==> config.mk <==
export PLATFORM = ihp-sg13g2
export DESIGN_NAME = wb_stage
export DESIGN_NICKNAME = d
export VERILOG_FILES = /design/src/rtl/mips_pkg.sv /design/src/rtl/load_align.sv /design/src/rtl/wb_stage.sv
export SDC_FILE = /design/constraint.sdc
export NUM_CORES = 1
export LEC_CHECK = 0
export BUFFER_PORTS_ARGS = -buffer_cell sg13g2_buf_2
export CAP_MARGIN = 20
export CORE_ASPECT_RATIO = 0.75
export CORE_MARGIN = 22
export CORE_UTILIZATION = 25
export CTS_CLUSTER_SIZE = 6
export DETAILED_ROUTE_END_ITERATION = 10
export HOLD_SLACK_MARGIN = 0.06
export SLEW_MARGIN = 30
export SYNTH_ARGS = -nofsm -noshare
export SYNTH_HDL_FRONTEND = slang
export SYNTH_HIERARCHICAL = 1
export SYNTH_SLANG_ARGS = --single-unit
==> constraint.sdc <==
create_clock -name clk -period 2.25 [get_ports clk]
set_input_delay 0.225 -clock clk [delete_from_list [all_inputs] [get_ports clk]]
set_output_delay 0.225 -clock clk [all_outputs]
set_load 0.02 [all_outputs]
==> src/rtl/mips_pkg.sv <==
// Shared MIPS32 pipeline definitions: result-source and load-type encodings
// plus the datapath width constants.
package mips_pkg;

  localparam int XLEN   = 32;
  localparam int REG_AW = 5;

  typedef enum logic [1:0] {
    WB_SEL_ALU  = 2'd0,
    WB_SEL_LOAD = 2'd1,
    WB_SEL_LINK = 2'd2,
    WB_SEL_RSVD = 2'd3
  } wb_sel_e;

  typedef enum logic [2:0] {
    LD_LW  = 3'd0,
    LD_LH  = 3'd1,
    LD_LHU = 3'd2,
    LD_LB  = 3'd3,
    LD_LBU = 3'd4
  } ld_type_e;

endpackage

==> src/rtl/load_align.sv <==
// Big-endian sub-word extraction and extension of a loaded word, with
// detection of accesses that are not naturally aligned.
module load_align
  import mips_pkg::*;
(
  input  logic [XLEN-1:0] word,
  input  logic [1:0]      addr,
  input  logic [2:0]      load_type,
  output logic [XLEN-1:0] data,
  output logic            misaligned
);

  logic [7:0]  byte_sel;
  logic [15:0] half_sel;

  // Pick the addressed byte/halfword, then extend according to the load type.
  always_comb begin
    case (addr)
      2'd0:    byte_sel = word[31:24];
      2'd1:    byte_sel = word[23:16];
      2'd2:    byte_sel = word[15:8];
      2'd3:    byte_sel = word[7:0];
      default: byte_sel = 8'd0;
    endcase
    half_sel = addr[1] ? word[15:0] : word[31:16];

    case (load_type)
      LD_LH: begin
        data       = {{16{half_sel[15]}}, half_sel};
        misaligned = addr[0];
      end
      LD_LHU: begin
        data       = {16'd0, half_sel};
        misaligned = addr[0];
      end
      LD_LB: begin
        data       = {{24{byte_sel[7]}}, byte_sel};
        misaligned = 1'b0;
      end
      LD_LBU: begin
        data       = {24'd0, byte_sel};
        misaligned = 1'b0;
      end
      default: begin
        data       = word;
        misaligned = (addr != 2'd0);
      end
    endcase
  end

endmodule

==> src/rtl/wb_stage.sv <==
// MIPS32 writeback stage: MEM/WB pipeline register, result select and
// retired-instruction counter. All outputs come straight from flops.
module wb_stage
  import mips_pkg::*;
(
  input  logic              clk,
  input  logic              rst_n,
  input  logic              mem_valid,
  input  logic              mem_reg_write,
  input  logic [REG_AW-1:0] mem_rd,
  input  logic [1:0]        mem_wb_sel,
  input  logic [XLEN-1:0]   mem_alu_result,
  input  logic [XLEN-1:0]   mem_load_data,
  input  logic [2:0]        mem_load_type,
  input  logic [XLEN-1:0]   mem_link_pc,
  input  logic              stall,
  input  logic              flush,
  output logic              wb_valid,
  output logic              wb_reg_write,
  output logic [REG_AW-1:0] wb_rd,
  output logic [XLEN-1:0]   wb_write_data,
  output logic              wb_misaligned,
  output logic [XLEN-1:0]   retire_count
);

  logic [XLEN-1:0] load_data;
  logic            load_misaligned;
  logic [XLEN-1:0] next_data;
  logic            next_misaligned;
  logic            next_reg_write;

  load_align u_align (
    .word       (mem_load_data),
    .addr       (mem_alu_result[1:0]),
    .load_type  (mem_load_type),
    .data       (load_data),
    .misaligned (load_misaligned)
  );

  // Result source select; misalignment only matters for a real load.
  always_comb begin
    case (mem_wb_sel)
      WB_SEL_LOAD: begin
        next_data       = load_data;
        next_misaligned = mem_valid & load_misaligned;
      end
      WB_SEL_LINK: begin
        next_data       = mem_link_pc;
        next_misaligned = 1'b0;
      end
      default: begin
        next_data       = mem_alu_result;
        next_misaligned = 1'b0;
      end
    endcase
    next_reg_write = mem_valid & mem_reg_write & (mem_rd != 5'd0) & ~next_misaligned;
  end

  // MEM/WB pipeline register: reset, then flush, then stall-hold, then capture.
  always_ff @(posedge clk) begin
    if (!rst_n) begin
      wb_valid      <= 1'b0;
      wb_reg_write  <= 1'b0;
      wb_rd         <= 5'd0;
      wb_write_data <= 32'd0;
      wb_misaligned <= 1'b0;
    end else if (flush) begin
      wb_valid      <= 1'b0;
      wb_reg_write  <= 1'b0;
      wb_rd         <= 5'd0;
      wb_write_data <= 32'd0;
      wb_misaligned <= 1'b0;
    end else if (!stall) begin
      wb_valid      <= mem_valid;
      wb_reg_write  <= next_reg_write;
      wb_rd         <= mem_rd;
      wb_write_data <= next_data;
      wb_misaligned <= next_misaligned;
    end else begin
      wb_valid      <= wb_valid;
      wb_reg_write  <= wb_reg_write;
      wb_rd         <= wb_rd;
      wb_write_data <= wb_write_data;
      wb_misaligned <= wb_misaligned;
    end
  end

  // The occupant leaves WB whenever the register moves; a flush forces a move.
  always_ff @(posedge clk) begin
    if (!rst_n) begin
      retire_count <= 32'd0;
    end else if (wb_valid && (flush || !stall)) begin
      retire_count <= retire_count + 32'd1;
    end else begin
      retire_count <= retire_count;
    end
  end

endmodule

# Word-level counts from Yosys, hierarchy flattened
# Index checks and enable logic that the tools add are counted.
[word_totals]
word_cells = 37
inputBits = 112
output_inout_bits = 72
regBits = 72
[classes]
addsub = 1
muxes = 6
n_reduce_logical = 9
n_bitwise = 6
eq_ne = 9
[op_table]
columns = ["cell", "n"]
rows = [
  ["case mux 32 bit (4 select lines)", 1],
  ["case mux 32 bit (2 select lines)", 1],
  ["adder 32 x 1 -> 32 bit, second input constant", 1],
  ["case mux 8 bit (4 select lines)", 1],
  ["two-way mux 16 bit", 1],
  ["== test 2 bit, second input constant", 3],
  ["== test 3 x 2 -> 1 bit, second input constant", 2],
  ["OR reduction 2 bit", 3],
  ["nonzero test 5 bit", 1],
  ["bitwise AND 1 bit", 4],
  ["== test 2 x 1 -> 1 bit, second input constant", 2],
  ["== test 3 x 1 -> 1 bit, second input constant", 1],
  ["== test 3 bit, second input constant", 1],
  ["logical NOT 2 bit", 1],
  ["inverter 1 bit", 2],
  ["case mux 1 bit (2 select lines)", 1],
  ["nonzero test 2 bit", 1],
  ["logical AND 1 bit", 1],
  ["logical NOT 1 bit", 1],
  ["logical OR 1 bit", 1],
  ["two-way mux 1 bit", 1],
]

# Longest topological paths before layout
# Gate-level depths: netlist (run 1).
[logic_depth]
word_depth = 7
ltp_mapped = 11
ltp_nobuf = 8

# By module
# The synthesis (run 1) kept the hierarchy.
[by_module_without_submodules]
columns = ["mod", "n_inst", "area_per_inst_um2", "cells_each"]
rows = [
  ["wb_stage", 1, 7836.4, 521],
  ["load_align", 1, 1587.6, 142],
]

# Least setup slack after synthesis (run 1)
# OpenSTA, ideal clock, no wires.
[synth_path]
path_kind = "in2reg"
start = "input port mem_alu_result[1]"
end = "register wb_write_data[19]"
required_time_ns = 2.124
t_arrival_ns = 1.249
cell_stages = 10
slack_ns = 0.875
path_cell_list = "buf_8 mux4_1 nor2_1 nor4_2 buf_8 a21o_1 o21ai_1 a21oi_1 nand2b_1 a21oi_1"
[synth_between]
elab_chain_cells = 4
elab_cells_between_ends = 8
[synth_rtl]
columns = ["element", "line_no", "rtl"]
rows = [
  ["from (decl)", "wb_stage.sv:12", "input logic [XLEN-1:0] mem_alu_result,"],
  ["== test 2 bit, or another cell as far along", "load_align.sv:18", "case (addr)"],
  ["case mux 8 bit (4 select lines)", "load_align.sv:18", ""],
  ["case mux 32 bit (4 select lines) *", "load_align.sv:27", "case (load_type)"],
  ["via load_data[19]", "wb_stage.sv:26", "logic [XLEN-1:0] load_data;"],
  ["case mux 32 bit (2 select lines) *", "wb_stage.sv:42", "case (mem_wb_sel)"],
  ["to (signal assigned)", "wb_stage.sv:77", "wb_write_data <= next_data;"],
  ["to (signal assigned)", "wb_stage.sv:83", "wb_write_data <= wb_write_data;"],
  ["to (decl)", "wb_stage.sv:21", "output logic [XLEN-1:0] wb_write_data,"],
]
# Mark *: on every way through the listed nets, which the timed path passes. The rest lies on a longest branch.
# A chain may end at the register's enable or synchronous reset.

# Final worst setup path (run 1)
[layout_path]
start = "register retire_count[9]"
end = "register retire_count[29]"
[layout_between]
elab_chain_cells = 1
[layout_rtl]
columns = ["element", "line_no", "rtl"]
rows = [
  ["from (decl)", "wb_stage.sv:23", "output logic [XLEN-1:0] retire_count"],
  ["from (signal assigned)", "wb_stage.sv:93", "retire_count <= retire_count + 32'd1;"],
  ["from (signal assigned)", "wb_stage.sv:95", "retire_count <= retire_count;"],
  ["adder 32 x 1 -> 32 bit", "wb_stage.sv:93", ""],
]
# No other way between the ends.

==> results of run 1 <==
-- logic make-up (layout without fill, tap and decap cells) --
logic type	count (synthesis)	count (layout)	synth area share (%)
DFF	72	72	37.4
AOI/OAI and AO/OA	174	174	18.3
and+or+nand+nor	274	274	25.5
other	1	72	0.0770
buffers and inverters	69	289	5.58
muxes	44	44	8.68
xor gates and xnor gates	29	29	4.47
-- power groups by stage --
| stage | registers [mW] | logic (mW) | clock network [mW] |
|---|---|---|---|
| 3_5_place_dp | 1.79 | 0.467 | 0 |
| 4_1_cts | 1.78 | 0.469 | 1.58 |
| 2_1_floorplan | 1.80 | 0.271 | 0 |
| 3_3_place_gp | 1.79 | 0.463 | 0 |
| 6_report | 1.78 | 0.471 | 1.54 |
| 5_1_grt | 1.78 | 0.520 | 1.63 |
-- Yosys cell counts (all sizes together) --
| master | count | share of area, % |
|---|---|---|
| a21oi | 78 | 7.5 |
| nand2b | 75 | 7.2 |
| dfrbpq | 72 | 37 |
| nor2 | 70 | 5.4 |
| o21ai | 61 | 5.9 |
| buf | 53 | 4.6 |
| nand2 | 53 | 4.1 |
| mux2 | 43 | 8.3 |
| nand3 | 31 | 3.0 |
| a21o | 24 | 3.2 |
| xor2 | 22 | 3.4 |
| inv | 16 | 0.96 |
| a221oi | 10 | 1.5 |
| nand4 | 10 | 1.2 |
| nand3b | 9 | 1.2 |
| xnor2 | 7 | 1.1 |
| nor4 | 5 | 0.92 |
| or3 | 5 | 0.67 |
| and2 | 4 | 0.39 |
| nor3 | 4 | 0.46 |
| nor2b | 3 | 0.29 |
| and3 | 2 | 0.27 |
| and4 | 2 | 0.31 |
| a22oi | 1 | 0.12 |
| mux4 | 1 | 0.40 |
| or2 | 1 | 0.096 |
| tiehi | 1 | 0.077 |
-- cell type report --
| type | instances | area, sq um |
|---|---|---|
| clock buffers | 17 | 749 |
| clock inverters | 8 | 43.5 |
| fillers | 2517 | 24800 |
| inverters | 16 | 90.7 |
| multi-input cells | 521 | 5360 |
| flip-flops and latches | 72 | 3530 |
| tie cells | 72 | 523 |
| repair buffers | 248 | 2140 |
-- sequential cells by signal (all words and copies together), names as in the netlist --
signal         count
retire_count      32
wb_misaligned      1
wb_rd              5
wb_reg_write       1
wb_valid           1
wb_write_data     32
-- worst max-delay path, cell delays in order, from the launching register on --
cell,delay [ns]
sg13g2_dfrbpq_1,0.24
sg13g2_nand3_1,0.21
sg13g2_nor4_2,0.38
sg13g2_nand3_1,0.33
sg13g2_or3_1,0.20
sg13g2_a21oi_1,0.07
-- routing by layer --
layer | vias to the layer above | track usage [%] | wire, um
Metal5 | - | 0 | 18
Metal4 | 6 | 0 | 320
Metal2 | 2458 | 16.0 | 14800
Metal1 | 2838 | - | -
Metal3 | 77 | 10.8 | 12800
-- worst max-delay path by stage --
| stage | endpoint | depth (start not counted) | slack [ns] | start |
|---|---|---|---|---|
| 2_1_floorplan | wb_write_data[19] | 10 | 0.87 | mem_alu_result[1] |
| 3_3_place_gp | wb_write_data[20] | 11 | 0.55 | mem_alu_result[1] |
| 3_5_place_dp | wb_write_data[25] | 11 | 0.47 | mem_alu_result[1] |
| 4_1_cts | retire_count[29] | 5 | 0.69 | retire_count[9] |
| 5_1_grt | retire_count[29] | 5 | 0.51 | retire_count[9] |
| 6_report | retire_count[29] | 5 | 0.70 | retire_count[9] |
==> qor.yml, run 1 <==
first_pass_grt_wire_length_mm: 41.9
clk_pin_slew_worst_paths_ns: 0.03
antenna-diode-count: 0
detail_route.wirelength_mm: 28.0
status: "finished with violations"
rsz_0062_raised_after_global_routing: "no"
grt-ovfl-total: 0
first_global_vias: 5762
drive_above_1_share_pct: 21.9
reg2reg_slack_ns: 0.70
slew_viol_final: 0
port_buffers: 183
cellLeakagePower_nw: 1600
pwr-share-comb_pct: 12.4
worst_hold_slack_ns: 0.115
numClockSinks: 72
worst-endpoint-arrival_ns: 1.72
worstSetupPathType: "reg -> reg"
cts.repair.resized: 0
drv_cap: 0
io_pins: 184
design.final.nets: 1060
worst_slew_pin_slew_ns: 0.518
max_slew_margin_pct: 79.4
synth_seq_area_share_pct: 37.4
cts.root.buffer_cell: "sg13g2_buf_8"
final.setup_skew_ns: 0.00415
worstPathRequired_ns: 2.42
vias_per_cell: 5.64
initial_cell_density_of_the_core_pct: 25.3
setup.worst_path.end_class: "register"
instances_no_fill: 954
maxClockFrequency_mhz: 644
chipWidth_um: 268
fin_ws_ns: 0.697
total_count_of_hold_check_failures_in_the_final_report: 0
post-route-util_pct: 33.4
synth-seq-cells: 72
mostFrequentLayoutCell: "sg13g2_buf_2"
maximum_buffer_depth_of_the_clock_tree: 2
hold_start: "mem_reg_write"
r2r_cells: 5
cell_area_after_synthesis_sq_mm: 0.00942
power_density_mw_per_mm2: 304
grt_antenna_before_repair: 0
synth.avg_cell_area_sq_um: 14.2
critical_path.max_fanout: 8
violations: "fanout limit"
worst_ir_drop_vdd_uv: 3340
clock_tree.htree_level_count: 4
area_of_the_core_region_sq_mm: 0.0372
sequential_group_share_of_total_power_pct: 46.9
total_power_mw: 3.78
postSynthCellCount: 663
ys_warn_count: 4
final_cell_area_sq_mm: 0.0124
setup.worst_path.start_class: "register"
clock_period_minus_worst_slack_ns: 1.55
dieArea_sq_mm: 0.0569
die_height_um: 212
post_synth_num_cell_types: 33
place_area_sq_mm: 0.0116
tritoncts: "built"
hpwl_mm: 23.8
grt_max_degree: 17
tns_ns: 0
std_cell_rows: 44
holdPathEnd: "wb_reg_write"
commonest_cells_after_routing_fill_and_taps_aside: "185 x sg13g2_buf_2, 78 x sg13g2_a21oi_1, 75 x sg13g2_nand2b_1"
power.share.switching_pct: 19.5
dr.first_iter.drc_count: 270
dp_cells: 929
netSwitchingPower_mw: 0.736
drt_first_pass_iters: 4
postRouteAntennaNets: 0
areaGrowthSynthToFinish_pct: 31.9
drc: 0
worst_skew_pair.late_latency_ns: 0.29
floorplan.tapcells: 0
min_path_type: "in -> reg"
min_path_cells: 3
routed-via-count: 5379
number_of_max_fanout_violations_in_the_final_report: 1
fin_crit_sh_pct: 69.0
route.detailed.wl_per_inst_um: 29.4
capture_point_of_the_worst_reg_to_reg_path: "retire_count[29]"
grt_usage_pct: 6.53
p_clk_share_pct: 40.6
cts.repair_timing.setup_buffer_count: 0
place_ws_ns: 0.469
cts_buffers: 17
hold_buffers: 0
setup_violations: 0
global_placer_s_final_weighted_congestion: 0.567
r2r-start: "retire_count[9]"
power_report.internal_total_mw: 3.05
No activity file was read; power rests on OpenSTA's default activity.
==> inputs of run 2 (changes only) <==
--- a/config.mk
+++ b/config.mk
@@ -5,6 +5,7 @@
 export SDC_FILE = /design/constraint.sdc
 export NUM_CORES = 1
 export LEC_CHECK = 0
+export ABC_AREA = 1
 export BUFFER_PORTS_ARGS = -buffer_cell sg13g2_buf_2
 export CAP_MARGIN = 20
 export CORE_ASPECT_RATIO = 0.75
==> constraint.sdc (replaced) <==
create_clock -name clk -period 1.4 [get_ports clk]
set_input_delay 0.14 -clock clk [delete_from_list [all_inputs] [get_ports clk]]
set_output_delay 0.14 -clock clk [all_outputs]
set_load 0.02 [all_outputs]
==> qor.yml, run 2 <==
status: "finished with violations"
violations: "fanout limit, setup timing"
crit_slowest_cell: "sg13g2_dfrbpq_2"
global_placer_s_final_weighted_congestion: 0.529
commonest_cells_after_routing_fill_and_taps_aside: "205 x sg13g2_buf_2, 125 x sg13g2_buf_1, 103 x sg13g2_nand2_1"
total_count_of_hold_check_failures_in_the_final_report: 0
synth.most_common_cell: "sg13g2_nand2_1"
mostFrequentLayoutCell: "sg13g2_buf_2"
route.detailed.wl_per_inst_um: 26.2
combined_area_of_the_multi_input_logic_cells_sq_mm: 0.00392
reg_top3: "retire_count: 32 flops, wb_write_data: 32 flops, wb_rd: 5 flops"
setup.worst_path.start_class: "register"
routed-via-count: 5483
yosysTopAreaCellShare_pct: 44.9
grt_usage_pct: 7.18
worstSetupPathType: "reg -> reg"
grt_antenna_before_repair: 0
number_of_max_fanout_violations_in_the_final_report: 1
first_pass_grt_wire_length_mm: 39.2
drc: 0
fill_cells: 1995
worstPathRequired_ns: 1.58
worst_slew_pin_slew_ns: 0.252
final_cell_area_sq_mm: 0.0128
min_path_type: "in -> reg"
areaGrowthSynthToFinish_pct: 62.9
dieArea_sq_mm: 0.0491
postSynth.topFlopCell: "sg13g2_dfrbpq_1"
drive_above_1_share_pct: 29.0
io_pins: 184
drt_first_pass_iters: 5
postRouteAntennaNets: 0
dr.first_iter.drc_count: 362
crit_path_cell_trace: "buf_1, nor2b_2, nand3_1, nor3_2, nand4_1, nor3_2, nand4_1, nor3_2, nand4_1, nand2_1, nor2_1"
worst_hold_slack_ns: 0.0656
worst_skew_pair.late_latency_ns: 0.30
vias_per_cell: 5.38
clock_tree.htree_level_count: 4
detail_route.wirelength_mm: 26.8
fin_crit_sh_pct: 119
port_buffers: 183
antenna-diode-count: 0
cell_area_after_synthesis_sq_mm: 0.00786
place_ws_ns: -0.201
worst-endpoint-arrival_ns: 1.84
ys_top_cells_by_area: "sg13g2_dfrbpq_1 45%, sg13g2_nand2_1 10%, sg13g2_a21oi_1 6.3%"
cellLeakagePower_nw: 1210
critical_path.max_fanout: 5
critical_path.top_delay_family: "simple AND/OR/NAND/NOR gates"
first_global_vias: 5561
synth.avg_cell_area_sq_um: 13.7
initial_cell_density_of_the_core_pct: 25.4
drv_cap: 0
ys_warn_count: 4
setup_violations: 17
std_cell_rows: 40
cts_buffers: 17
yosys.area.top_type: "sg13g2_dfrbpq_1"
place_area_sq_mm: 0.0107
synth_top_cells_by_count: "111 x sg13g2_nand2_1, 72 x sg13g2_dfrbpq_1, 59 x sg13g2_inv_1, 55 x sg13g2_a21oi_1, 48 x sg13g2_o21ai_1"
maxClockFrequency_mhz: 603
slew_viol_final: 0
power_density_mw_per_mm2: 476
max_slew_margin_pct: 90.0
rsz_0062_raised_after_global_routing: "yes"
grt_max_degree: 17
postSynthCellCount: 575
floorplan.tapcells: 0
clk_pin_slew_worst_paths_ns: 0.03
post_synth_num_cell_types: 27
worst_ir_drop_vdd_uv: 15000
final.setup_skew_ns: 0.00863
die_height_um: 198
area_of_the_core_region_sq_mm: 0.0309
synth-seq-cells: 72
synth_seq_area_share_pct: 44.9
hpwl_mm: 21.4
slowest_delay_ns: 0.19
grt-ovfl-total: 0
regArea_sq_mm: 0.00354
numClockSinks: 72
maximum_buffer_depth_of_the_clock_tree: 2
cts.root.buffer_cell: "sg13g2_buf_8"
setup.worst_path.end_class: "register"
design.final.nets: 1119
timing.critical_path.buf_inv: 1
fin_ws_ns: -0.260
chipWidth_um: 249
tritoncts: "built"
clock_period_minus_worst_slack_ns: 1.66
-- run 2: final timing paths --
kind	startpoint	to	slack, ns	cells after the start
worst max register to register	retire_count[2]	retire_count[26]	-0.26	11
worst min-delay path	mem_valid	wb_valid	0.07	3
worst min register to register	retire_count[30]	retire_count[30]	0.32	2
worst max-delay path	retire_count[2]	retire_count[26]	-0.26	11
-- run 2: through the flow --
step / std cells / TNS, ns / utilization, % / power [mW]
CTS: 1008 / -1.38 / 40.4 / 6.15
detailed placement: 911 / -1.85 / 34.6 / 3.46
global placement: 911 / -0.993 / 34.6 / 3.46
finish: 1020 / -2.96 / 41.4 / 6.10
global route: 1020 / -5.66 / 41.4 / 6.32
floorplan: 646 / -0.854 / - / 3.19
-- run 2: cell type report --
| class | instances | area share (%) |
|---|---|---|
| Inverter | 61 | 2.76 |
| Clock buffer | 24 | 6.25 |
| Timing Repair Buffer | 376 | 28.4 |
| Multi-Input combinational cell | 407 | 30.6 |
| Sequential cell | 72 | 27.6 |
| Clock inverter | 8 | 0.340 |
| Tie cell | 72 | 4.08 |
-- run 2: tightest hold or removal path: cells and delay by family --
kind,cells,cell delay (ns)
buf+inv,1,0.07
compound gates,1,0.06
simple gates,1,0.05
-- run 2: cells by family (layout without fill, tap and decap cells) --
family	count (synthesis)	in the layout	share of synthesized area, %
flops	72	72	44.9
compound gates	138	138	18.0
buf+inv	95	469	8.05
mux	2	2	0.462
simple gates	267	267	28.5
other cells	1	72	0.0923
-- run 2: routing by layer --
layer   wire [um]  global-route usage (%)  up-vias  part of all wire, %
Metal1          -                       -     2840                    -
Metal2      14000                    17.6     2509                   52
Metal3      11900                    11.6      132                   44
Metal4        875                   0.134        2                  3.3
Metal5          6                       0        -                0.022
-- run 2: what timing repair did --
action | 4_1_cts | 5_1_grt
endpoints found under the setup margin | 16 | 33
resized for setup | 12 | 54
setup buffers | 23 | 19
pin swaps | 17 | 25
hold buffers | 46 | 0
endpoints found under the hold margin | 34 | 0
-- run 2: where the power goes --
part / internal [mW] / total, mW / switching [mW]
clock network: 1.78 / 2.56 / 0.778
registers: 2.85 / 2.86 / 0.0175
logic: 0.313 / 0.673 / 0.360
total: 4.94 / 6.10 / 1.16
==> inputs of run 3 (changes only) <==
--- a/config.mk
+++ b/config.mk
@@ -8,7 +8,6 @@
 export ABC_AREA = 1
 export BUFFER_PORTS_ARGS = -buffer_cell sg13g2_buf_2
 export CAP_MARGIN = 20
-export CORE_ASPECT_RATIO = 0.75
 export CORE_MARGIN = 22
 export CORE_UTILIZATION = 25
 export CTS_CLUSTER_SIZE = 6
==> qor.yml, run 3 (synthesis results as in run 2) <==
status: "finished with violations"
violations: "fanout limit, setup timing"
grt_antenna_before_repair: 0
grt_usage_pct: 7.25
clock_tree.htree_level_count: 4
io_pins: 184
reg_top3: "retire_count: 32 flops, wb_write_data: 32 flops, wb_rd: 5 flops"
grt_busiest_layer: "Metal2"
cellLeakagePower_nw: 1210
mostFrequentLayoutCell: "sg13g2_buf_2"
final.setup_skew_ns: 0.00326
worst_ir_drop_vdd_uv: 11000
fin_crit_sh_pct: 123
floorplan.tapcells: 0
areaGrowthSynthToFinish_pct: 59.4
dieArea_sq_mm: 0.0490
metal2_track_demand_over_resource_in_global_routing_pct: 19.2
clock_period_minus_worst_slack_ns: 1.72
fin_ws_ns: -0.322
worstPathRequired_ns: 1.56
power_density_mw_per_mm2: 486
numClockSinks: 72
tns_ns: -2.92
number_of_max_fanout_violations_in_the_final_report: 1
port_buffers: 183
grt_max_degree: 17
setup_violations: 16
routed-via-count: 5505
antenna-diode-count: 0
detail_route.wirelength_mm: 27.2
cts_buffers: 17
worstSetupPathType: "reg -> reg"
commonest_cells_after_routing_fill_and_taps_aside: "205 x sg13g2_buf_2, 124 x sg13g2_buf_1, 106 x sg13g2_nand2_1"
min_path_type: "in -> reg"
drt_first_pass_iters: 4
maximum_buffer_depth_of_the_clock_tree: 2
setup.worst_path.end_class: "register"
combined_area_of_the_multi_input_logic_cells_sq_mm: 0.00385
postRouteAntennaNets: 0
tritoncts: "built"
drv_cap: 0
total_power_mw: 6.09
groute.layer.metal4.usage_pct: 0.164
grt-ovfl-total: 0
die_height_um: 221
slew_viol_final: 0
std_cell_rows: 46
cts.root.buffer_cell: "sg13g2_buf_8"
area_of_the_core_region_sq_mm: 0.0308
post-route-util_pct: 40.7
route.detailed.wl_per_inst_um: 27.0
use_metal3_pct: 10.6
total_count_of_hold_check_failures_in_the_final_report: 0
hpwl_mm: 21.1
worst_slew_pin_slew_ns: 0.277
worst-endpoint-arrival_ns: 1.89
drive_above_1_share_pct: 27.7
chipWidth_um: 221
worst_skew_pair.late_latency_ns: 0.30
first_global_vias: 5472
initial_cell_density_of_the_core_pct: 25.5
first_pass_grt_wire_length_mm: 38.9
dr.first_iter.drc_count: 335
global_placer_s_final_weighted_congestion: 0.523
rsz_0062_raised_after_global_routing: "yes"
max_slew_margin_pct: 89.0
critical_path.max_fanout: 5
setup.worst_path.start_class: "register"
maxClockFrequency_mhz: 581
regArea_sq_mm: 0.00353
design.final.nets: 1107
vias_per_cell: 5.46
fill_cells: 1982
clk_pin_slew_worst_paths_ns: 0.03
drc: 0
## run 3: routing by layer
metal | share of wire (%) | wire length (um) | vias up
Metal1 | - | - | 2818
Metal2 | 54 | 14700 | 2508
Metal3 | 40 | 11000 | 179
Metal4 | 5.6 | 1510 | 0
Metal5 | 0 | 0 | -
## run 3: per-stage QoR
stage	setup slack [ns]	hold slack [ns]	instance area, sq um	instances
finish	-0.322	0.0715	12500	1008
global route	-0.466	0.0618	12500	1008
CTS	-0.180	0.0625	12300	1002
detailed placement	-0.214	0.293	10600	900
global placement	-0.163	0.291	10600	900
floorplan	-0.148	0.244	8400	646
## run 3: area by class of cell
cell class	count	share of cell area [%]
multi-input cells	407	30.8
flip-flops and latches	72	28.2
repair buffers	364	27.4
clock buffers	24	6.38
tie cells	72	4.17
inverters	61	2.78
clock inverters	8	0.347
## run 3: worst paths after layout
check | from | to | slack (ns) | cells past startpoint
worst max-delay path | retire_count[1] | retire_count[24] | -0.32 | 13
worst min-delay path | mem_link_pc[23] | wb_write_data[23] | 0.07 | 3
worst max register to register | retire_count[1] | retire_count[24] | -0.32 | 13
worst min register to register | wb_reg_write | wb_reg_write | 0.30 | 2
## run 3: report_power, final
part	internal, mW	switching, mW
combinational	0.294	0.355
sequential	2.85	0.0173
clock	1.78	0.795
## run 3: what timing repair did
item | in CTS | in global routing
hold buffers | 34 | 2
gates resized for setup | 9 | 33
setup buffers | 37 | 37
endpoints found under the hold margin | 33 | 2
setup endpoints to repair | 14 | 23
pin swaps | 10 | 21
## run 3: worst max-delay path: stages, from the launching register on
cell,delay [ns]
sg13g2_dfrbpq_2,0.19
sg13g2_nand2_2,0.07
sg13g2_nor2b_2,0.05
sg13g2_nand3_1,0.13
sg13g2_nor3_2,0.13
sg13g2_nand4_1,0.14
sg13g2_buf_2,0.11
sg13g2_nor3_2,0.11
sg13g2_nand4_1,0.18
sg13g2_nor3_2,0.17
sg13g2_buf_1,0.11
sg13g2_buf_1,0.07
sg13g2_nor2_1,0.05
sg13g2_nor3_2,0.07
